--- src/rtl/inst_cache_pkg.sv ---
// Shared types and default geometry for the direct-mapped instruction cache.
package inst_cache_pkg;

    localparam int unsigned DEF_LINES = 16;
    localparam int unsigned DEF_WORDS = 4;
    localparam int unsigned XLEN      = 32;

    // Offset / index / tag widths for the default geometry
    localparam int unsigned OB = $clog2(DEF_WORDS);
    localparam int unsigned IB = $clog2(DEF_LINES);
    localparam int unsigned TB = XLEN - OB - IB - 2;

    localparam logic [XLEN-1:0] NOP = 32'h0;

    typedef enum logic [0:0] {
        IDLE = 1'b0,
        FILL = 1'b1
    } state_e;

endpackage

--- src/rtl/inst_cache_if.sv ---
// Word-read handshake between the instruction cache and main memory.
interface inst_cache_if;
    logic        mem_req;
    logic [31:0] mem_addr;
    logic        mem_ack;
    logic [31:0] mem_rdata;

    modport master (output mem_req, output mem_addr, input mem_ack, input mem_rdata);
    modport slave  (input mem_req, input mem_addr, output mem_ack, output mem_rdata);
endinterface

--- src/rtl/inst_cache_array.sv ---
// Tag/valid/data storage: one combinational read port, one write port.
module inst_cache_array #(
    parameter int unsigned LINES = 16,
    parameter int unsigned WORDS = 4,
    parameter int unsigned TW    = 24
) (
    input  logic                     clk,
    input  logic                     rstn,
    input  logic                     flush,
    input  logic [$clog2(LINES)-1:0] rd_idx,
    input  logic [$clog2(WORDS)-1:0] rd_word,
    output logic                     rd_valid,
    output logic [TW-1:0]            rd_tag,
    output logic [31:0]              rd_data,
    input  logic                     wr_en,
    input  logic                     set_valid,
    input  logic [$clog2(LINES)-1:0] wr_idx,
    input  logic [$clog2(WORDS)-1:0] wr_word,
    input  logic [31:0]              wr_data,
    input  logic [TW-1:0]            wr_tag
);

    logic [LINES-1:0] valid_q, valid_d;
    logic [TW-1:0]    tag_q  [LINES];
    logic [TW-1:0]    tag_d  [LINES];
    logic [31:0]      data_q [LINES][WORDS];
    logic [31:0]      data_d [LINES][WORDS];

    // Flush wins over a same-cycle line completion
    always_comb begin
        valid_d = valid_q;
        tag_d   = tag_q;
        data_d  = data_q;
        if (wr_en) begin
            data_d[wr_idx][wr_word] = wr_data;
        end
        if (set_valid) begin
            valid_d[wr_idx] = 1'b1;
            tag_d[wr_idx]   = wr_tag;
        end
        if (flush) begin
            valid_d = '0;
        end
    end

    always_ff @(posedge clk or negedge rstn) begin
        if (!rstn) begin
            valid_q <= '0;
        end else begin
            valid_q <= valid_d;
        end
    end

    // Tag and data contents are meaningless until their line is valid
    always_ff @(posedge clk) begin
        tag_q  <= tag_d;
        data_q <= data_d;
    end

    assign rd_valid = valid_q[rd_idx];
    assign rd_tag   = tag_q[rd_idx];
    assign rd_data  = data_q[rd_idx][rd_word];

endmodule

--- src/rtl/inst_cache.sv ---
// Direct-mapped read-only instruction cache with zero-latency hits and
// word-by-word line refill from main memory.
module inst_cache
    import inst_cache_pkg::*;
#(
    parameter int unsigned LINES = DEF_LINES,
    parameter int unsigned WORDS = DEF_WORDS
) (
    input  logic               clk,
    input  logic               rstn,
    input  logic [31:0]        pc,
    input  logic               flush,
    output logic [31:0]        instr,
    output logic               ihit,
    inst_cache_if.master       mem
);

    localparam int unsigned OW = $clog2(WORDS);
    localparam int unsigned IW = $clog2(LINES);
    localparam int unsigned TW = 32 - OW - IW - 2;

    state_e          state_q, state_d;
    logic            mem_req_q, mem_req_d;
    logic [31:0]     mem_addr_q, mem_addr_d;
    logic [OW-1:0]   cnt_q, cnt_d;

    logic [OW-1:0]   pc_word;
    logic [IW-1:0]   pc_idx;
    logic [TW-1:0]   pc_tag;
    logic [31:0]     pc_line;
    logic            rd_valid;
    logic [TW-1:0]   rd_tag;
    logic [31:0]     rd_data;
    logic            hit_c, last_ack_c, wr_en, fill_done;

    assign pc_word    = pc[OW+1:2];
    assign pc_idx     = pc[IW+OW+1:OW+2];
    assign pc_tag     = pc[31:IW+OW+2];
    assign pc_line    = pc & ~32'(WORDS * 4 - 1);
    assign hit_c      = rd_valid && (rd_tag == pc_tag) && !flush;
    assign last_ack_c = mem.mem_ack && (cnt_q == OW'(WORDS - 1));

    inst_cache_array #(.LINES(LINES), .WORDS(WORDS), .TW(TW)) u_array (
        .clk       (clk),
        .rstn      (rstn),
        .flush     (flush),
        .rd_idx    (pc_idx),
        .rd_word   (pc_word),
        .rd_valid  (rd_valid),
        .rd_tag    (rd_tag),
        .rd_data   (rd_data),
        .wr_en     (wr_en),
        .set_valid (fill_done),
        .wr_idx    (mem_addr_q[IW+OW+1:OW+2]),
        .wr_word   (cnt_q),
        .wr_data   (mem.mem_rdata),
        .wr_tag    (mem_addr_q[31:IW+OW+2])
    );

    always_ff @(posedge clk or negedge rstn) begin
        if (!rstn) begin
            state_q <= IDLE;
        end else begin
            state_q <= state_d;
        end
    end

    always_comb begin
        state_d = state_q;
        case (state_q)
            IDLE: if (!hit_c && !flush)        state_d = FILL;
            FILL: if (flush || last_ack_c)     state_d = IDLE;
        endcase
    end

    // The fill address also carries the line being written (index/tag bits)
    always_comb begin
        ihit       = 1'b0;
        instr      = NOP;
        mem_req_d  = mem_req_q;
        mem_addr_d = mem_addr_q;
        cnt_d      = cnt_q;
        wr_en      = 1'b0;
        fill_done  = 1'b0;
        case (state_q)
            IDLE: begin
                ihit = hit_c;
                if (hit_c) begin
                    instr = rd_data;
                end else if (!flush) begin
                    mem_req_d  = 1'b1;
                    mem_addr_d = pc_line;
                    cnt_d      = '0;
                end
            end
            FILL: begin
                if (flush) begin
                    mem_req_d = 1'b0;
                    cnt_d     = '0;
                end else if (mem.mem_ack) begin
                    wr_en      = 1'b1;
                    cnt_d      = cnt_q + OW'(1);
                    mem_addr_d = mem_addr_q + 32'd4;
                    if (last_ack_c) begin
                        fill_done = 1'b1;
                        mem_req_d = 1'b0;
                    end
                end
            end
        endcase
    end

    always_ff @(posedge clk or negedge rstn) begin
        if (!rstn) begin
            mem_req_q  <= 1'b0;
            mem_addr_q <= '0;
            cnt_q      <= '0;
        end else begin
            mem_req_q  <= mem_req_d;
            mem_addr_q <= mem_addr_d;
            cnt_q      <= cnt_d;
        end
    end

    assign mem.mem_req  = mem_req_q;
    assign mem.mem_addr = mem_addr_q;

endmodule

--- src/flat_wrapper.sv ---
// flat-port wrapper written by rule: the top's interface ports become plain ports
module inst_cache_flat import inst_cache_pkg::*;
#(
    parameter int unsigned LINES = DEF_LINES,
    parameter int unsigned WORDS = DEF_WORDS
)
  (clk, rstn, pc, flush, instr, ihit, mem_mem_req, mem_mem_addr, mem_mem_ack, mem_mem_rdata);
  inst_cache_if mem_i ();
  input  logic clk;
  input  logic rstn;
  input  logic [31:0] pc;
  input  logic flush;
  output logic [31:0] instr;
  output logic ihit;
  output wire logic [$bits(mem_i.mem_req)-1:0] mem_mem_req;
  output wire logic [$bits(mem_i.mem_addr)-1:0] mem_mem_addr;
  input wire logic [$bits(mem_i.mem_ack)-1:0] mem_mem_ack;
  input wire logic [$bits(mem_i.mem_rdata)-1:0] mem_mem_rdata;
  assign mem_mem_req = mem_i.mem_req;
  assign mem_mem_addr = mem_i.mem_addr;
  assign mem_i.mem_ack = mem_mem_ack;
  assign mem_i.mem_rdata = mem_mem_rdata;
  inst_cache #(.LINES(LINES), .WORDS(WORDS)) u_core (.clk(clk), .rstn(rstn), .pc(pc), .flush(flush), .instr(instr), .ihit(ihit), .mem(mem_i));
endmodule
--- config.mk ---
export PLATFORM = asap7
export DESIGN_NAME = inst_cache_flat
export DESIGN_NICKNAME = d
export VERILOG_FILES = /design/src/rtl/inst_cache_pkg.sv /design/src/rtl/inst_cache_if.sv /design/src/rtl/inst_cache_array.sv /design/src/rtl/inst_cache.sv /design/src/flat_wrapper.sv
export SDC_FILE = /design/constraint.sdc
export NUM_CORES = 2
export LEC_CHECK = 0
export ABC_AREA = 1
export BUFFER_PORTS_ARGS = -buffer_cell BUFx2_ASAP7_75t_R
export CORE_MARGIN = 3
export CORE_UTILIZATION = 30
export CORNER = TC
export DETAILED_ROUTE_END_ITERATION = 12
export SLEW_MARGIN = 40
export SYNTH_ARGS = -nofsm -noshare
export SYNTH_HDL_FRONTEND = slang
export SYNTH_SLANG_ARGS = --single-unit
--- constraint.sdc ---
# times in ps, capacitances in fF
create_clock -name clk -period 650 [get_ports clk]
set_input_delay 65 -clock clk [delete_from_list [all_inputs] [get_ports clk]]
set_output_delay 65 -clock clk [all_outputs]
set_load 0.5 [all_outputs]
After elaboration in Yosys (flattened, before gate mapping)
Cells that the tools add are included. W data, S select, Z words.

Register bits after elaboration: 2484. Input port bits: 68. Output and inout bits: 66. Word-level logic and storage cells: 176.

Add/sub/neg operators: 2. $lt $le $gt $ge: 9. Eq/ne operators: 8. Multiplexer cells: 52. Bitwise operators: 6. Reductions and logical operators: 14.

Operators by type and width (count): $bwmux W2048 (1); $bmux W128 S4 (1); $demux W128 S4 (1); $bwmux W384 (1); $mux W128 (3); $mux W32 (9); $bmux W24 S4 (1); $demux W24 S4 (1); $mux W24 (3); $bmux W32 S2 (1); $demux W32 S2 (1); $pmux W32 S2 (1); $add A32 B3 Y32 const B (1); $mux W16 (2); $eq A24 B24 Y1 (1); $mux W1 (17); $or A16 B16 Y16 (1); $ge A5 B5 Y1 const B (2); $lt A4 B5 Y1 const B (2); $not A4 Y5 (2); $mux W2 (4); $ne A2 B2 Y1 const B (4); $reduce_and A4 Y1 (2); $logic_and A1 B1 Y1 (7); other kinds (17) (22).

Logic depth before layout (Yosys ltp)
Word-level depth: 11. Depth in mapped cells: 20. Gate-level depth less buffers: 16.

Modules after synthesis
Synthesis repeated with hierarchy kept, for this count alone.

Cell total of the unflattened synthesis: 14353. Area total of the unflattened synthesis: 1806.477 µm².

Modules (own cells, without submodules): inst_cache_array (instances 1, cells each 13876, area each 1749.950 µm², seq. area each 715.236 µm²); inst_cache (instances 1, cells each 477, area each 56.527 µm², seq. area each 12.889 µm²).

Worst setup path before layout
No wires, ideal clock.

Kind: in2out. Start point: input pc[4]. End point: output instr[22]. Arrival: 385.0 ps. Required time: 585.0 ps. Setup slack: 200.0 ps. Stages on the path: 17. Path buffers: 5. Cell sequence: BUFx6f BUFx12f BUFx12f BUFx12f NOR2x1 OAI21x1 AOI21x1 AND2x2 OAI21x1 NAND2x1 NAND2x1 NOR2x1 NAND3x1 NOR2x1 NAND2x2 BUFx12f AOI21x1.

Cells in the longest elaborated chain, start to end: 9. Elaborated cells on any way between the ends: 17. Those cells by class: eq/ne (1); mux (13); bitwise (1); reduce/logical (2).

Ends and longest elaborated chain: start, declared (line flat_wrapper.sv:11) `input logic [31:0] pc;`; $not A4 Y5 (not written as such) (line inst_cache_array.sv:61, inst_cache_array.sv:62); $bmux W24 S4 or $bmux W128 S4 (tied branches) (line inst_cache_array.sv:61, inst_cache_array.sv:62); $mux W24 (not written as such) or $mux W128 (tied branches) (2 in a row) (line inst_cache_array.sv:61, inst_cache_array.sv:62); $eq A24 B24 Y1 or $bmux W32 S2 (tied branches) (line inst_cache.sv:40, inst_cache_array.sv:62); $logic_and A1 B1 Y1 or $mux W32 (tied branches) (2 in a row) (line inst_cache.sv:40, inst_cache_array.sv:62); $mux W32 * (line inst_cache.sv:88) `if (hit_c) begin`; $mux W32 * (line inst_cache.sv:85) `case (state_q)`; end, declared (line flat_wrapper.sv:13) `output logic [31:0] instr;`.

Mark *: on every way between the ends. The rest lies on a longest branch, timed or not. The select of a mux whose other input is x is not followed.

Worst setup path after layout
Start point: input pc[4]. End point: output instr[7].

The elaborated chain is that of the path after synthesis.

==> metrics.cfg <==
[run_status]
outcome = finished with violations
violations = negative setup slack

[logic_synthesis]
ys.flop_type = DFFHQNx1
synth.distinct_cells = 40
ys_ff_latch = 2482
synthArstFlopShare = 0.0201
syn_inst = 13700
syn-cell-area_mm2 = 0.00174
yosysWarningCount = 1
ys_seq_area_frac = 0.419
syn_avg_cell_area_um2 = 0.127

[worst_setup_path]
arrival_ps = 591
worst_setup_path_start_kind = input pin
crit_required_ps = 585
rr_endpoint = u_core.u_array.data_q[973]
cp_max_fo = 64
end_kind = output port
critPathKind = input pin to output port
cp_slowest_cell = BUFx3
crit_path_max_incr_delay_ps = 58
cp_cell_sequence = BUFx8, INVx13, BUFx3, NAND2x1, AOI21x1, NAND2x1, AOI21x1, OAI21x1, NAND2x1, NOR2x1, NAND2x1, NOR2x1, NAND2x1, NOR2x1, NAND2x2, BUFx12f, BUFx12f, AOI21x1, BUFx3
r2r_start = u_core.cnt_q[1]
r2r_setup_slack_ps = 117
ff2ff_path_depth = 9
cp_common_cell = NAND2x1

[timing]
max_freq_mhz = 1520
skew_ps = 14.5
setup_tns_ps = -9.23
setup_violations = 2
period_share = 1.01
max_slew_margin = 0.285
rsz0062_at_grt = yes
worst_pin_slew_ps = 229
hold_viol = 0
slew_violations = 0
fin_ws_ps = -6.17
period_minus_slack_ps = 656

[global_routing]
grt_pass1_vias = 103000
grt_pass1_wl_mm = 64.4
track_usage = 0.0756
grt_start_max_net_pins = 125
overflow = 0

[placement]
finalWeightedCongestion = 0.563
dp_hpwl_mm = 27.3
portBuffers = 129

[drt]
dr.pass1.iters = 6
vias = 120000
antenna_left = 0
drt_iter0_drc = 2342
drc = 0
avgViaCountPerCell = 8.33
wl_per_cell_um = 3.09
drt_wl_total_mm = 44.6

[layout]
antennaDiodeCount = 0
layout.nets = 13400
final_common_cell = AO21x1
final_cell_mix = AO21x1 (4000), DFFHQNx1 (2432), NAND2x1 (1753), OA21x2 (1494), NOR2x1 (1170)
area.growth.synth_to_final_pct = 6.09
drive_gt1_frac = 0.204
n_fill_cell = 25300

[power_and_ir_drop]
totalPowerFinal_mw = 12.0
leakagePower_nw = 1770
ir_drop_mv = 4.49
powerDensity_mw_per_mm2 = 6510

[job]
max-cap-violations = 0

[clock_tree]
cts.sinks = 2482
ctsHtreeMaxLevel = 4
clock-root-buffer = BUFx16f
cts_tree = built
clk_pin_slew_ps = 15
cts-buffers-inserted = 143
clockBufferDepth = 4
insertion_delay_ps = 124

[die]
dieArea_mm2 = 0.00674
fp-row-count = 280
core_mm2 = 0.00575
io_pins = 134
start_util = 0.302
die_w_um = 82.1
dieHeight_um = 82.1

[worst_hold_path]
hold_path_depth = 4
hold_class = input pin to flip-flop
hold_start = mem_mem_rdata[14]
min_to = u_core.u_array.data_q[270]

-- metrics by stage --
step	util	instance area, µm²	cells	setup WS (ps)	hold slack (ps)
floorplan	-	1740	13800	200	43.8
global placement	0.299	1720	13900	8.13	63.4
detailed placement	0.301	1730	14000	18.9	63.6
CTS	0.316	1820	14300	-17.1	0.240
global route	0.321	1840	14400	-21.3	7.25
finish	0.321	1840	14400	-6.17	19.3
-- Yosys cell counts, types with 2 or more instances --
master | number | area (µm²)
INVx1 | 423 | 18.5
BUFx12f | 25 | 6.56
OAI22x1 | 3 | 0.437
BUFx3 | 36 | 3.15
NOR2x1 | 1170 | 102
OR2x2 | 42 | 3.67
INVx4 | 2 | 0.175
AND5x1 | 18 | 2.10
XOR2x2 | 18 | 2.89
NOR3x1 | 12 | 1.92
OA21x2 | 1494 | 152
BUFx4 | 4 | 0.408
AND2x2 | 76 | 6.65
AOI21x1 | 338 | 39.4
INVx2 | 2 | 0.117
NAND3x2 | 26 | 7.58
BUFx2 | 1226 | 89.4
AOI211x1 | 9 | 1.57
BUFx6f | 26 | 3.79
AO21x1 | 4000 | 350
DFFHQNx1 | 2432 | 709
OAI21x1 | 392 | 45.7
BUFx5 | 16 | 1.87
DFFASRHQNx1 | 50 | 19.0
NAND2x1 | 1753 | 153
NAND2x2 | 28 | 4.08
AND3x1 | 18 | 1.57
NAND3x1 | 38 | 6.09
BUFx4f | 18 | 2.10
-- metal layers --
metal  GRT usage  vias up  wire [µm]
M7             0        -          0
M6             0        0          0
M5       0.00940        6        744
M4        0.0138      400       3820
M3         0.148     5765      20700
M2         0.195    69000      19400
M1             -    45100          -
-- how the worst max path moves through the flow --
stage / slack (ps) / end / depth (start not counted) / from
after floorplan: 200 / instr[22] / 17 / pc[4]
after global placement: 8 / instr[14] / 18 / pc[6]
after detailed placement: 19 / instr[14] / 19 / pc[4]
after CTS: -17 / instr[8] / 18 / u_core.u_array.tag_q[23]
after global routing: -21 / instr[7] / 19 / pc[4]
final: -6 / instr[7] / 19 / pc[4]
-- final cells by class --
cell class,instances,area (µm²),share of cell area
clock buffer,221,73.0,0.0396
clock inverter,27,4.26,0.00231
tap,983,28.7,0.0156
tie,52,2.27,0.00123
inverter,428,19.4,0.0105
multi-input combinational,9442,883,0.479
timing repair buffer,804,105,0.0567
sequential,2482,728,0.395
-- state kept, by name (all words and copies together) (netlist names) --
name and flops:
u_core.mem.mem_addr 30, u_core.state_q 1, u_core.mem.mem_req 1, u_core.u_array.valid_q 16, u_core.u_array.data_q 2048, u_core.u_array.tag_q 384
u_core.cnt_q 2
-- cells by family (layout without fill, tap and decap cells) --
kind of cell | after synthesis | count (layout) | share of synthesized area
buffers and inverters | 1780 | 1480 | 0.0727
DFF | 2482 | 2482 | 0.419
other | 2 | 52 | 0.0000504
AOI/OAI and AO/OA | 6238 | 6238 | 0.340
and+or+nand+nor | 3185 | 3185 | 0.167
xor gates and xnor gates | 19 | 19 | 0.00176
-- where the power goes --
group          leakage (nW)  total (mW)  switching [mW]  internal (mW)
Combinational          1120        2.14            1.01           1.13
Sequential              526        5.65           0.309           5.34
Clock                   120        4.19            1.68           2.51
Total                  1770        12.0            3.01           8.98
-- worst max-delay path, delay by kind of cell --
family          cells  cell delay (ps)
buf+inv             6              200
compound gates      4               87
simple gates        9              158
-- timing repair --
| action | 4_1_cts | 5_1_grt |
|---|---|---|
| hold buffers | 123 | 0 |
| endpoints found under the setup margin | 26 | 33 |
| endpoints found under the hold margin | 659 | 0 |
| gates cloned | 0 | 2 |
| pin swaps | 6 | 11 |
| setup buffers | 4 | 24 |
Power figures use the tool's default switching activity.
